`src/rtl/seg7_scan_ctrl.sv`:
```
// seg7_scan_ctrl: round-robin scan driver for an 8-digit common-anode
// 7-segment display. One shared segment bus, per-slot blanking against
// ghosting, hex decode, and a double-buffered load that only commits on a
// frame boundary so a frame never shows a mix of old and new content.
module seg7_scan_ctrl #(
    parameter int DIV   = 50000,  // clock cycles per digit slot (>= 2)
    parameter int BLANK = 500     // dark cycles at the start of each slot (< DIV)
) (
    input  logic        clk,
    input  logic        reset,      // synchronous, active-low
    input  logic [31:0] data_i,
    input  logic [7:0]  en_i,
    input  logic [7:0]  dp_i,
    input  logic        load_i,
    output logic [6:0]  seg_o,
    output logic        dp_o,
    output logic [7:0]  an_o,
    output logic        frame_o,
    output logic        pending_o
);

    localparam int             CW       = $clog2(DIV);
    localparam logic [CW-1:0]  CNT_LAST = CW'(DIV - 1);

    // Slot position of the cycle currently on the pins. run_q is low only
    // while in reset, so the first released edge lands exactly on (0,0).
    logic          run_q, run_d;
    logic [CW-1:0] cnt_q, cnt_d;
    logic [2:0]    idx_q, idx_d;
    logic          frame_end;

    // Active (displayed) and pending (loaded, not yet committed) buffers.
    logic [31:0] act_data_q, act_data_d;
    logic [7:0]  act_en_q,   act_en_d;
    logic [7:0]  act_dp_q,   act_dp_d;
    logic [31:0] pnd_data_q, pnd_data_d;
    logic [7:0]  pnd_en_q,   pnd_en_d;
    logic [7:0]  pnd_dp_q,   pnd_dp_d;
    logic        pend_q,     pend_d;

    // Registered pin values.
    logic [7:0] an_q,    an_d;
    logic [6:0] seg_q,   seg_d;
    logic       dp_q,    dp_d;
    logic       frame_q, frame_d;
    logic       lit;

    // Active-low hex decode, bit0 = a ... bit6 = g.
    function automatic logic [6:0] hex_decode(input logic [3:0] nib);
        case (nib)
            4'h0:    hex_decode = 7'h40;
            4'h1:    hex_decode = 7'h79;
            4'h2:    hex_decode = 7'h24;
            4'h3:    hex_decode = 7'h30;
            4'h4:    hex_decode = 7'h19;
            4'h5:    hex_decode = 7'h12;
            4'h6:    hex_decode = 7'h02;
            4'h7:    hex_decode = 7'h78;
            4'h8:    hex_decode = 7'h00;
            4'h9:    hex_decode = 7'h10;
            4'hA:    hex_decode = 7'h08;
            4'hB:    hex_decode = 7'h03;
            4'hC:    hex_decode = 7'h46;
            4'hD:    hex_decode = 7'h21;
            4'hE:    hex_decode = 7'h06;
            default: hex_decode = 7'h0E;
        endcase
    endfunction

    // Advance the slot counter and digit index; detect the frame's last cycle.
    always_comb begin
        // NOTE: every always_comb output gets a default first so no path can
        // leave it unassigned and infer a latch.
        run_d = 1'b1;
        cnt_d = '0;
        idx_d = '0;
        if (run_q) begin
            if (cnt_q == CNT_LAST) begin
                idx_d = idx_q + 3'd1;
            end else begin
                cnt_d = cnt_q + CW'(1);
                idx_d = idx_q;
            end
        end
        frame_end = run_q && (idx_q == 3'd7) && (cnt_q == CNT_LAST);
    end

    // Load into pending; commit at the frame boundary, with a same-edge load
    // bypassing straight into the active buffer.
    always_comb begin
        act_data_d = act_data_q;
        act_en_d   = act_en_q;
        act_dp_d   = act_dp_q;
        pnd_data_d = pnd_data_q;
        pnd_en_d   = pnd_en_q;
        pnd_dp_d   = pnd_dp_q;
        pend_d     = pend_q;
        if (frame_end && load_i) begin
            act_data_d = data_i;
            act_en_d   = en_i;
            act_dp_d   = dp_i;
            pend_d     = 1'b0;
        end else if (frame_end && pend_q) begin
            act_data_d = pnd_data_q;
            act_en_d   = pnd_en_q;
            act_dp_d   = pnd_dp_q;
            pend_d     = 1'b0;
        end else if (load_i) begin
            pnd_data_d = data_i;
            pnd_en_d   = en_i;
            pnd_dp_d   = dp_i;
            pend_d     = 1'b1;
        end
    end

    // Pin values for the next cycle, from its slot position and the active
    // buffer as it will stand after this edge (so a commit shows at once).
    always_comb begin
        lit     = act_en_d[idx_d] && !(int'(cnt_d) < BLANK);
        an_d    = 8'hFF;
        seg_d   = 7'h7F;
        dp_d    = 1'b1;
        frame_d = (cnt_d == '0) && (idx_d == 3'd0);
        if (lit) begin
            an_d  = ~(8'b1 << idx_d);
            seg_d = hex_decode(act_data_d[idx_d*4 +: 4]);
            dp_d  = ~act_dp_d[idx_d];
        end
    end

    // State and output registers with synchronous active-low reset.
    always_ff @(posedge clk) begin
        // NOTE: sequential state uses non-blocking assignments so every flop
        // samples pre-edge values regardless of statement order.
        if (!reset) begin
            // NOTE: the data buffers are reset too, since the display must
            // come up dark and a reset must discard any pending load.
            run_q      <= 1'b0;
            cnt_q      <= '0;
            idx_q      <= '0;
            act_data_q <= '0;
            act_en_q   <= '0;
            act_dp_q   <= '0;
            pnd_data_q <= '0;
            pnd_en_q   <= '0;
            pnd_dp_q   <= '0;
            pend_q     <= 1'b0;
            an_q       <= 8'hFF;
            seg_q      <= 7'h7F;
            dp_q       <= 1'b1;
            frame_q    <= 1'b0;
        end else begin
            run_q      <= run_d;
            cnt_q      <= cnt_d;
            idx_q      <= idx_d;
            act_data_q <= act_data_d;
            act_en_q   <= act_en_d;
            act_dp_q   <= act_dp_d;
            pnd_data_q <= pnd_data_d;
            pnd_en_q   <= pnd_en_d;
            pnd_dp_q   <= pnd_dp_d;
            pend_q     <= pend_d;
            an_q       <= an_d;
            seg_q      <= seg_d;
            dp_q       <= dp_d;
            frame_q    <= frame_d;
        end
    end

    assign an_o      = an_q;
    assign seg_o     = seg_q;
    assign dp_o      = dp_q;
    assign frame_o   = frame_q;
    assign pending_o = pend_q;

endmodule

```
`config.mk`:
```
export PLATFORM = asap7
export DESIGN_NAME = seg7_scan_ctrl
export DESIGN_NICKNAME = d
export VERILOG_FILES = /design/src/rtl/seg7_scan_ctrl.sv
export SDC_FILE = /design/constraint.sdc
export NUM_CORES = 1
export LEC_CHECK = 0
export CAP_MARGIN = 20
export CORE_MARGIN = 1.2
export CORE_UTILIZATION = 35
export CORNER = TC
export CTS_CLUSTER_SIZE = 14
export DETAILED_ROUTE_END_ITERATION = 10
export DONT_BUFFER_PORTS = 1
export HOLD_SLACK_MARGIN = 8.0
export SYNTH_ARGS = -nofsm -noshare
export SYNTH_HDL_FRONTEND = slang
export SYNTH_SLANG_ARGS = --single-unit
```
`constraint.sdc`:
```
# times in ps, capacitances in fF
create_clock -name clk -period 770 [get_ports clk]
set_input_delay 115.5 -clock clk [delete_from_list [all_inputs] [get_ports clk]]
set_output_delay 115.5 -clock clk [all_outputs]
set_load 2 [all_outputs]
```
`asap7_excerpts/config.mk`:
```
# From asap7/config.mk (excerpt)
# A value set with ?= is a default, which the design's own settings replace.
export DONT_USE_CELLS          = *x1p*_ASAP7* *xp*_ASAP7*
export DONT_USE_CELLS          += SDF* ICG*
export IO_PLACER_H             ?= M4
export IO_PLACER_V             ?= M5
export PLACE_DENSITY ?= 0.60
export MIN_ROUTING_LAYER       ?= M2
export MIN_CLK_ROUTING_LAYER   ?= M4
export MAX_ROUTING_LAYER       ?= M7
```
`asap7_excerpts/tech.lef`:
```
# From asap7/lef/asap7_tech_1x_201209.lef (excerpt)
LAYER M2
  TYPE ROUTING ;
  DIRECTION HORIZONTAL ;
  WIDTH 0.018 ;
  PITCH 0.045 0.036 ;
END M2
LAYER M3
  TYPE ROUTING ;
  DIRECTION VERTICAL ;
  PITCH 0.036 ;
  WIDTH 0.018 ;
END M3
LAYER M4
  TYPE ROUTING ;
  DIRECTION HORIZONTAL ;
  PITCH 0.048 ;
  WIDTH 0.024 ;
END M4
LAYER M5
  TYPE ROUTING ;
  DIRECTION VERTICAL ;
  PITCH 0.048 ;
  WIDTH 0.024 ;
END M5
LAYER M6
  TYPE ROUTING ;
  DIRECTION HORIZONTAL ;
  PITCH 0.064 ;
  WIDTH 0.032 ;
END M6
LAYER M7
  TYPE ROUTING ;
  DIRECTION VERTICAL ;
  PITCH 0.064 ;
  WIDTH 0.032 ;
  TYPE ROUTING ;
  DIRECTION VERTICAL ;
END M7
# From asap7/lef/asap7sc7p5t_28_R_1x_220121a.lef (excerpt)
SITE asap7sc7p5t
  CLASS CORE ;
  SIZE 0.054 BY 0.270 ;
END asap7sc7p5t
```
`asap7_excerpts/setRC.tcl`:
```
# From asap7/setRC.tcl (excerpt)
# Resistance in kohm and capacitance in fF, per um of wire. Final timing uses extracted values instead.
set_layer_rc -layer M2 -resistance 4.62311E-02 -capacitance 1.84542E-01
set_layer_rc -layer M3 -resistance 3.63251E-02 -capacitance 1.53955E-01
set_layer_rc -layer M4 -resistance 2.03083E-02 -capacitance 1.89434E-01
set_layer_rc -layer M5 -resistance 1.93005E-02 -capacitance 1.71593E-01
set_layer_rc -layer M6 -resistance 1.18619E-02 -capacitance 1.76146E-01
set_layer_rc -layer M7 -resistance 1.25311E-02 -capacitance 1.47030E-01
set_wire_rc -signal -resistance 3.23151E-02 -capacitance 1.73323E-01
set_wire_rc -clock -resistance 5.13971E-02 -capacitance 1.44549E-01
```
`asap7_excerpts/cells.lib`:
```
/* Excerpt of the cell library that the flow read, with its values unchanged. It holds, for a
   selection of cell families, the type with the most instances after synthesis. It also covers part
   of the worst setup path after synthesis. Delay tables are given for some arcs of that path, cut
   to the rows and columns near its slews and loads. Where several tables fit an arc's edges, the
   slowest sets its delay; tables that set no delay on this path are left out. All files have the
   units and conditions of the first. Everything else is left out. */
/* asap7/lib/NLDM/asap7sc7p5t_AO_RVT_TT_nldm_211120.lib.gz */
library (asap7sc7p5t_AO_RVT_TT_nldm_211120) {
  delay_model : table_lookup;
  capacitive_load_unit (1,ff);
  leakage_power_unit : "1pW";
  time_unit : "1ps";
  voltage_unit : "1V";
  nom_temperature : 25;
  nom_voltage : 0.7;
  operating_conditions (PVT_0P7V_25C) {
    process : 1;
    temperature : 25;
    voltage : 0.7;
  }
  lu_table_template (delay_template_7x7_x1) {
    variable_1 : input_net_transition;
    variable_2 : total_output_net_capacitance;
  }
  cell (AO221x1_ASAP7_75t_R) {
    area : 0.1458;
    pin (Y) {
      direction : output;
      function : "(A1 * A2) + (B1 * B2) + (C)";
      max_capacitance : 46.08;
      timing () {
        related_pin : "B1";
        timing_sense : positive_unate;
        timing_type : combinational;
        when : "(A1 * !A2 * B2 * !C)";
        cell_rise (delay_template_7x7_x1) {
          index_1 ("5, 10, 20");
          index_2 ("0.72, 1.44, 2.88");
          values ( \
            "23.0494, 26.8016, 33.2632", \
            "24.4789, 28.224, 34.6834", \
            "27.6661, 31.3968, 37.8571" \
          );
        }
      }
    }
    pin (A1) {
      direction : input;
      capacitance : 0.47191;
    }
    pin (A2) {
      direction : input;
      capacitance : 0.437606;
    }
    pin (B1) {
      direction : input;
      capacitance : 0.517836;
    }
    pin (B2) {
      direction : input;
      capacitance : 0.484954;
    }
    pin (C) {
      direction : input;
      capacitance : 0.481658;
    }
  }
}
/* asap7/lib/NLDM/asap7sc7p5t_INVBUF_RVT_TT_nldm_220122.lib.gz */
library (asap7sc7p5t_INVBUF_RVT_TT_nldm_211120) {
  lu_table_template (delay_template_7x7_x1) {
    variable_1 : input_net_transition;
    variable_2 : total_output_net_capacitance;
  }
  cell (BUFx3_ASAP7_75t_R) {
    area : 0.08748;
    pin (Y) {
      direction : output;
      function : "A";
      max_capacitance : 92.16;
      timing () {
        related_pin : "A";
        timing_sense : positive_unate;
        timing_type : combinational;
        cell_fall (delay_template_7x7_x1) {
          index_1 ("10, 20, 40");
          index_2 ("2.88, 5.76, 11.52");
          values ( \
            "20.5664, 24.3236, 30.9962", \
            "24.2364, 27.9728, 34.4761", \
            "30.5576, 34.4179, 41.1153" \
          );
        }
      }
    }
    pin (A) {
      direction : input;
      capacitance : 0.62959;
    }
  }
  cell (INVx1_ASAP7_75t_R) {
    area : 0.04374;
    pin (Y) {
      direction : output;
      function : "!A";
      max_capacitance : 46.08;
      timing () {
        related_pin : "A";
        timing_sense : negative_unate;
        timing_type : combinational;
        cell_rise (delay_template_7x7_x1) {
          index_1 ("10, 20, 40");
          index_2 ("1.44, 2.88");
          values ( \
            "11.6159, 17.3129", \
            "15.2686, 21.1646", \
            "20.6986, 28.2361" \
          );
        }
      }
    }
    pin (A) {
      direction : input;
      capacitance : 0.619928;
    }
  }
}
/* asap7/lib/NLDM/asap7sc7p5t_OA_RVT_TT_nldm_211120.lib.gz */
library (asap7sc7p5t_OA_RVT_TT_nldm_211120) {
  lu_table_template (delay_template_7x7_x1) {
    variable_1 : input_net_transition;
    variable_2 : total_output_net_capacitance;
  }
  cell (OA211x2_ASAP7_75t_R) {
    area : 0.11664;
    leakage_power () {
      value : 158.446;
    }
    pin (Y) {
      direction : output;
      function : "(A1 * B * C) + (A2 * B * C)";
      max_capacitance : 92.16;
      timing () {
        related_pin : "A2";
        timing_sense : positive_unate;
        timing_type : combinational;
        cell_fall (delay_template_7x7_x1) {
          index_1 ("10, 20");
          index_2 ("1.44, 2.88, 5.76");
          values ( \
            "32.887, 36.8456, 43.1907", \
            "35.7935, 39.7477, 46.1009" \
          );
        }
      }
    }
    pin (A1) {
      direction : input;
      capacitance : 0.488092;
    }
    pin (A2) {
      direction : input;
      capacitance : 0.516908;
    }
    pin (B) {
      direction : input;
      capacitance : 0.393812;
    }
    pin (C) {
      direction : input;
      capacitance : 0.404454;
    }
  }
}
/* asap7/lib/NLDM/asap7sc7p5t_SEQ_RVT_TT_nldm_220123.lib */
library (asap7sc7p5t_SEQ_RVT_TT_nldm_220123) {
  lu_table_template (delay_template_7x7) {
    variable_1 : input_net_transition;
    variable_2 : total_output_net_capacitance;
  }
  cell (DFFHQNx1_ASAP7_75t_R) {
    area : 0.2916;
    leakage_power () {
      value : 229.737;
    }
    pin (QN) {
      direction : output;
      function : "IQN";
      max_capacitance : 46.08;
      timing () {
        related_pin : "CLK";
        timing_sense : non_unate;
        timing_type : rising_edge;
        cell_fall (delay_template_7x7) {
          index_1 ("5, 10");
          index_2 ("1.44, 2.88, 5.76, 11.52");
          values ( \
            "50.6291, 58.9449, 71.3712, 92.0028", \
            "52.3665, 60.6831, 73.1098, 93.7363" \
          );
        }
      }
    }
    pin (CLK) {
      direction : input;
      capacitance : 0.474736;
    }
    pin (D) {
      direction : input;
      capacitance : 0.558822;
    }
    ff (IQN,IQNN) {
      clocked_on : "CLK";
      next_state : "!D";
    }
  }
}
/* asap7/lib/NLDM/asap7sc7p5t_SIMPLE_RVT_TT_nldm_211120.lib.gz */
library (asap7sc7p5t_SIMPLE_RVT_TT_nldm_211120) {
  lu_table_template (delay_template_7x7_x1) {
    variable_1 : input_net_transition;
    variable_2 : total_output_net_capacitance;
  }
  cell (MAJx2_ASAP7_75t_R) {
    area : 0.13122;
    pin (Y) {
      direction : output;
      function : "(A * B) + (A * C) + (B * C)";
      max_capacitance : 92.16;
      timing () {
        related_pin : "B";
        timing_sense : positive_unate;
        timing_type : combinational;
        when : "(!A * C)";
        cell_rise (delay_template_7x7_x1) {
          index_1 ("20, 40");
          index_2 ("1.44, 2.88");
          values ( \
            "28.9745, 32.7022", \
            "34.8552, 38.5022" \
          );
        }
      }
    }
    pin (A) {
      direction : input;
      capacitance : 0.597618;
    }
    pin (B) {
      direction : input;
      capacitance : 1.12771;
    }
    pin (C) {
      direction : input;
      capacitance : 0.95901;
    }
  }
  cell (NAND2x1_ASAP7_75t_R) {
    area : 0.08748;
    leakage_power () {
      value : 91.2355;
    }
    pin (Y) {
      direction : output;
      function : "(!A) + (!B)";
      max_capacitance : 46.08;
    }
    pin (A) {
      direction : input;
      capacitance : 0.990183;
    }
    pin (B) {
      direction : input;
      capacitance : 0.990331;
    }
  }
  cell (OR4x1_ASAP7_75t_R) {
    area : 0.10206;
    pin (Y) {
      direction : output;
      function : "(A) + (B) + (C) + (D)";
      max_capacitance : 46.08;
      timing () {
        related_pin : "B";
        timing_sense : positive_unate;
        timing_type : combinational;
        cell_fall (delay_template_7x7_x1) {
          index_1 ("40, 80");
          index_2 ("0.72, 1.44");
          values ( \
            "42.1769, 46.2311", \
            "49.3899, 53.6617" \
          );
        }
      }
    }
    pin (A) {
      direction : input;
      capacitance : 0.596175;
    }
    pin (B) {
      direction : input;
      capacitance : 0.551855;
    }
    pin (C) {
      direction : input;
      capacitance : 0.547777;
    }
    pin (D) {
      direction : input;
      capacitance : 0.567232;
    }
  }
}
```
# [After elaboration in Yosys (flattened, before gate mapping)]
# Memory sizes are Yosys's and may differ from the RTL's. A register that Yosys moved wholly into a read port is not among the register bits.
# Index checks and enable logic that the tools add are counted.
# Widths: inputs -> output; s select.
[totals] ff_bits=127 latch_bits=0 mem_bits_rw=0 mem_bits_ro=112 inputBits=51 output_inout_bits=18 elab_cells=55 memories=1
[mem_list] name="(no name shown)" depth=16 width=7 read_ports=1 rd_ports_with_merged_regs=1 wr=0 line_no="50" rtl="case (nib)"
[op_classes] add_sub_neg=2 n_mul=0 n_div=0 magnitude_cmp=2 n_eq_ne=2 shifts=2 n_mux=15 bitwise=5 reduce_logical=13
[ops] operator="$mux 32" n=2
[ops] operator="$mux 16" n=2
[ops] operator="$mux 8" n=4
[ops] operator="$shiftx 32x6->4" n=1
[ops] operator="$add 16x1->16 const B" n=1
[ops] operator="$eq 16x16->1 const B" n=1
[ops] operator="$logic_not 16->1" n=1
[ops] operator="$lt 16x9->1 const B" n=1
[ops] operator="$not 8->8" n=1
[ops] operator="$shl 1x3->8 const A" n=1
[ops] operator="$bmux 1 s3" n=2
[ops] operator="$logic_and 1x1->1" n=6
[ops] operator="$mux 3" n=2
[ops] operator="$lt 3x4->1 const B" n=1
[ops] operator="$not 1->1" n=4
[ops] operator="$add 3x1->3 const B" n=1
[ops] operator="$eq 3x3->1 const B" n=1
[ops] operator="$logic_not 3->1" n=1
[ops] operator="$mux 1" n=3
[ops] operator="$reduce_and 3->1" n=1
[ops] operator="$reduce_or 3->1" n=1
[ops] operator="$logic_not 1->1" n=2
[ops] operator="$reduce_and 2->1" n=1

# [Longest topological paths before layout]
[depth] ltp_word=11 depth_mapped=15 ltp_nobuf=10

# [Worst setup path after synthesis]
# OpenSTA, ideal clock, no wires.
[synth_timing] path_type="register -> register" startpoint="register cnt_q[1]" endpoint="register seg_q[5], in the netlist seg_o[5]" setup_ps=20.4 arrival_time_ps=477.8 required_ps=749.6 setup_slack_ps=271.9 path_stages_with_launch=14 path_buffers=4 period_less_slack_ps=498.1 path_cell_list="DFFHQNx1 -> OR4x1 -> BUFx3 -> OR5x1 -> OR5x1 -> BUFx6f -> BUFx12f -> OA211x2 -> OR3x1 -> AO32x1 -> BUFx4f -> INVx1 -> MAJx2 -> AO221x1"
[synth_between] elab_chain_cells=10 word_cells_on_any_way=21 classes_between="add/sub: 1; order compare: 1; eq/ne: 1; shift: 1; mux: 10; reduce/logical: 7"
[synth_lines] element="start: declaration" line_no="28" rtl="logic [CW-1:0] cnt_q, cnt_d;"
[synth_lines] element="start signal: assignment" line_no="154" rtl="cnt_q <= cnt_d;"
[synth_lines] element="parallel branches: the longest is 10 deep, another holds $add 16x1->16"
[synth_lines] element="end: declaration" line_no="43" rtl="logic [6:0] seg_q, seg_d;"
# Several ways; the timed one is not identified. The select of a mux whose other input is x is not followed.
# A chain may end at the register's enable or synchronous reset.

# [Final worst setup path]
[layout_timing] startpoint="register run_q" endpoint="register seg_q[4], in the netlist seg_o[4]"
[layout_between] elab_chain_cells=10 word_cells_on_any_way=18 classes_between="order compare: 1; shift: 1; mux: 8; reduce/logical: 8"
[layout_lines] element="start: declaration" line_no="27" rtl="logic run_q, run_d;"
[layout_lines] element="start signal: assignment" line_no="153" rtl="run_q <= run_d;"
[layout_lines] element="parallel branches: the longest is 10 deep, another holds $lt 16x9->1"
# Several ways; the timed one is not identified. The select of a mux whose other input is x is not followed.

# [The excerpt's cells in the synthesized netlist]
[synth_cells_by_type] cell="DFFHQNx1" n=134 total_area_um2=39.074
[synth_cells_by_type] cell="NAND2x1" n=94 total_area_um2=8.223
[synth_cells_by_type] cell="OA211x2" n=88 total_area_um2=10.264
[synth_cells_by_type] cell="INVx1" n=54 total_area_um2=2.362
[synth_cells_by_type] cell="OR4x1" n=15 total_area_um2=1.531
[synth_cells_by_type] cell="AO221x1" n=8 total_area_um2=1.166
[synth_cells_by_type] cell="BUFx3" n=6 total_area_um2=0.525
[synth_cells_by_type] cell="MAJx2" n=1 total_area_um2=0.131
[synth_cells_by_type] cell="other types (28)" n=345 total_area_um2=34.905
[synth_cells_by_type] cell="total" n=745 total_area_um2=98.182

# [Slew, load and delay along the worst setup path after synthesis]
# OpenSTA, ideal clock, no wires.
[synth_launch] path_type="register -> register" launch_clk_at_ps=0.0
[synth_arcs] cell="DFFHQNx1" arc="CLK->QN" edges="rise->fall" input_transition_ps=0.0 fanout=5 output_load_fF=4.30 cell_delay_ps=63.3
[synth_arcs] cell="OR4x1" arc="B->Y" edges="fall->fall" input_transition_ps=43.9 fanout=1 output_load_fF=0.63 cell_delay_ps=42.4
[synth_arcs] cell="BUFx3" arc="A->Y" edges="fall->fall" input_transition_ps=13.8 fanout=10 output_load_fF=6.30 cell_delay_ps=26.3
[synth_arcs] cell="OR5x1" arc="E->Y" edges="fall->fall" input_transition_ps=18.7 fanout=4 output_load_fF=3.18 cell_delay_ps=61.2
[synth_arcs] cell="OR5x1" arc="E->Y" edges="fall->fall" input_transition_ps=33.5 fanout=1 output_load_fF=1.20 cell_delay_ps=53.6
[synth_arcs] cell="BUFx6f" arc="A->Y" edges="fall->fall" input_transition_ps=19.9 fanout=6 output_load_fF=7.21 cell_delay_ps=24.4
[synth_arcs] cell="BUFx12f" arc="A->Y" edges="fall->fall" input_transition_ps=13.0 fanout=10 output_load_fF=10.25 cell_delay_ps=21.0
[synth_arcs] cell="OA211x2" arc="A2->Y" edges="fall->fall" input_transition_ps=11.4 fanout=2 output_load_fF=1.14 cell_delay_ps=32.5
[synth_arcs] cell="OR3x1" arc="C->Y" edges="fall->fall" input_transition_ps=14.6 fanout=1 output_load_fF=0.46 cell_delay_ps=28.7
[synth_arcs] cell="AO32x1" arc="A3->Y" edges="fall->fall" input_transition_ps=10.9 fanout=1 output_load_fF=1.00 cell_delay_ps=32.9
[synth_arcs] cell="BUFx4f" arc="A->Y" edges="fall->fall" input_transition_ps=13.8 fanout=9 output_load_fF=6.06 cell_delay_ps=24.0
[synth_arcs] cell="INVx1" arc="A->Y" edges="fall->rise" input_transition_ps=14.8 fanout=2 output_load_fF=2.23 cell_delay_ps=16.6
[synth_arcs] cell="MAJx2" arc="B->Y" edges="rise->rise" input_transition_ps=23.0 fanout=1 output_load_fF=0.52 cell_delay_ps=27.5
[synth_arcs] cell="AO221x1" arc="B1->Y" edges="rise->rise" input_transition_ps=9.1 fanout=1 output_load_fF=0.56 cell_delay_ps=23.4
[synth_path_end] arrival_time_ps=477.8 required_ps=749.6 setup_slack_ps=271.9

==> results.toml <==
[clocking]
tritoncts = "built"
holdBufCountCts = 0
clkLatencyLatePin_ps = 84
numClockSinks = 134
path_clk_slew_ps = 16
cts_max_level = 4
cts_resized = 0
clockBufferDepth = 2
cts-root-buf = "BUFx4"
cts_setup_buffers = 0
cts_buffers = 17

[pwr]
p_leak_nw = 99.6
peakVddDrop_mv = 1.92
powerDensity_mw_per_mm2 = 4410

[logic_synthesis]
synth_top_flop_cell = "DFFHQNx1"
yosysTopAreaCell = "DFFHQNx1"
syn_inst = 745
netlist-cell-type-count = 36
syn-num-nets = 796
ys_ff_latch = 134
synth_most_common_cell = "DFFHQNx1"
synth.area.top_cells = "DFFHQNx1, OA211x2, NAND2x1"
synth_commonest_cells = "DFFHQNx1, NAND2x1, OA211x2"
synth_warnings = 1
netlist.area_leader.share_pct = 39.8
ys_seq_area_share_pct = 39.8
async_flop_share_pct = 0
syn_area_per_cell_sq_um = 0.132
netlist_area_sq_um = 98.2

[die]
fp.dieH_um = 19.1
die-area_sq_um = 367
fp-row-count = 61
fp.coreArea_sq_um = 275
boundaryPins = 69
dieWidth_um = 19.1
initial_core_util_pct = 35.7

[sta]
fin_crit_sh_pct = 83.0
rsz0062_at_grt = "false"
finalSetupViolCount = 0
min_period_ps = 639
worst_pin_slew_ps = 202
timing.fmax_mhz = 1560
drv_slew = 0
fin_skew_ps = 5.71
final_hold_viol_count = 0
max_slew_margin_pct = 36.8
setup_tns_ps = 0

[final_layout]
layout-drive-gt1-share_pct = 31.6
antenna-diode-count = 0
instances_no_fill = 849
nets = 765
area_growth_pct = 5.26

[route]
ant_nets = 0
route.vias.total = 6796
wire_per_inst_um = 2.49
drt_wl_total_um = 2110
drt_iter0_markers = 168
viasPerCell = 8.00
drc_errors = 0
firstDrtPassIters = 4

[setup_path]
required_ps = 846
critPathSlowestCell = "AND4x1"
crit_fanout = 38
critPathArrivalTime_ps = 715
cp-start-kind = "flop"
path_class = "reg2reg"
slowest_delay_ps = 110
cp_cell_sequence = "INVx1 > AND3x1 > AND4x1 > NAND2x1 > BUFx3 > OA222x2 > OA222x2 > AND3x1 > OR3x1 > AO221x1"
worstSetupEndpointType = "flop"

[global_route]
grt_pass1_vias = 6078
grt_util_m2_pct = 15.9
overflow = 0
grt_pass1_wl_um = 3210
grt_max_degree = 99
grt_usage_pct = 6.90
grt_use_m4_pct = 2.33
use_m3_pct = 12.9
grt.busiest_layer = "M2"

[placed_design]
dp_hpwl_um = 1400
portBuffers = 0
place_inst = 817
gp_congestion = 0.532

[worst_hold_path]
min_path_type = "in2reg"

[status]
status = "finished, final reports clean"

[run]
cap_violations = 0
[per-stage QoR]
step / total power, mW / hold WS, ps / cell area, sq um / setup slack, ps / util, %
2_1_floorplan: 0.244 / 67.3 / 98.2 / 272 / -
6_report: 0.455 / 46.7 / 103 / 131 / 37.6
5_1_grt: 0.465 / 40.8 / 103 / 112 / 37.6
4_1_cts: 0.458 / 23.6 / 103 / 143 / 37.6
3_5_place_dp: 0.242 / 69.9 / 97.9 / 143 / 35.6
3_3_place_gp: 0.242 / 70.0 / 97.9 / 155 / 35.6
[worst max-delay path: cells and delay by family (launching register included)]
kind                   cells  cell delay [ps]
buffers and inverters      2              119
flip-flops                 1               73
AND/OR/NAND/NOR            5              287
AO/OA/AOI/OAI              3              130
[layout by cell type, fill, tap and decap left out, drive strengths merged, types with 11 or more instances in the layout]
cell and instances:
AND2 24, AND3 45, AO21 47, AOI22 20
BUF 32, DFFHQN 134, INV 61, NAND2 94
NOR2 18, OA21 50, OA211 88, OR3 23
OR4 15, OR5 11
[layout make-up]
cell class                 count  area (sq um)
multi-input combinational    500          52.1
fill                        1316           171
clock buffer                  25          4.84
clock inverter                 7         0.642
inverter                      54          2.36
timing repair buffer           7         0.787
sequential                   134          39.1
tap                          122          3.56
[flip-flops by register name (all words and copies together) (netlist names), 8 cells and up]
register,cells
pnd_data_q,32
act_data_q,32
act_dp_q,8
cnt_q,16
pnd_en_q,8
act_en_q,8
pnd_dp_q,8
an_o,8
[kinds of logic (layout without fill, tap and decap cells)]
group / Yosys count / in the layout / synth area share, %
XOR/XNOR: 7 / 7 / 1.14
AO/OA/AOI/OAI: 241 / 241 / 28.4
flip-flops: 134 / 134 / 39.8
AND/OR/NAND/NOR: 251 / 251 / 23.4
adder cells (fa/ha/maj): 1 / 1 / 0.134
buffers and inverters: 111 / 93 / 7.16
[metal layers]
| metal | vias up | routed length [um] |
|---|---|---|
| M1 | 2642 | - |
| M2 | 3740 | 855 |
| M3 | 339 | 979 |
| M4 | 75 | 174 |
| M5 | 0 | 102 |
| M6 | 0 | 0 |
| M7 | - | 0 |
[power breakdown]
part / total, mW / leakage [nW] / internal (mW) / switching [mW]
logic: 0.0185 / 62.1 / 0.00960 / 0.00888
clock network: 0.220 / 7.91 / 0.133 / 0.0871
registers: 0.217 / 29.6 / 0.212 / 0.00480
total: 0.455 / 99.6 / 0.354 / 0.101
[path summary, 6_finish.rpt]
check                              start          end  slack (ps)  depth (start not counted)
worst max-delay path               run_q     seg_o[4]         131                         10
worst min-delay path             dp_i[0]  pnd_dp_q[0]          47                          1
worst max register to register     run_q     seg_o[4]         131                         10
worst min register to register  cnt_q[3]     cnt_q[3]          70                          2
Power figures use the tool's default switching activity.
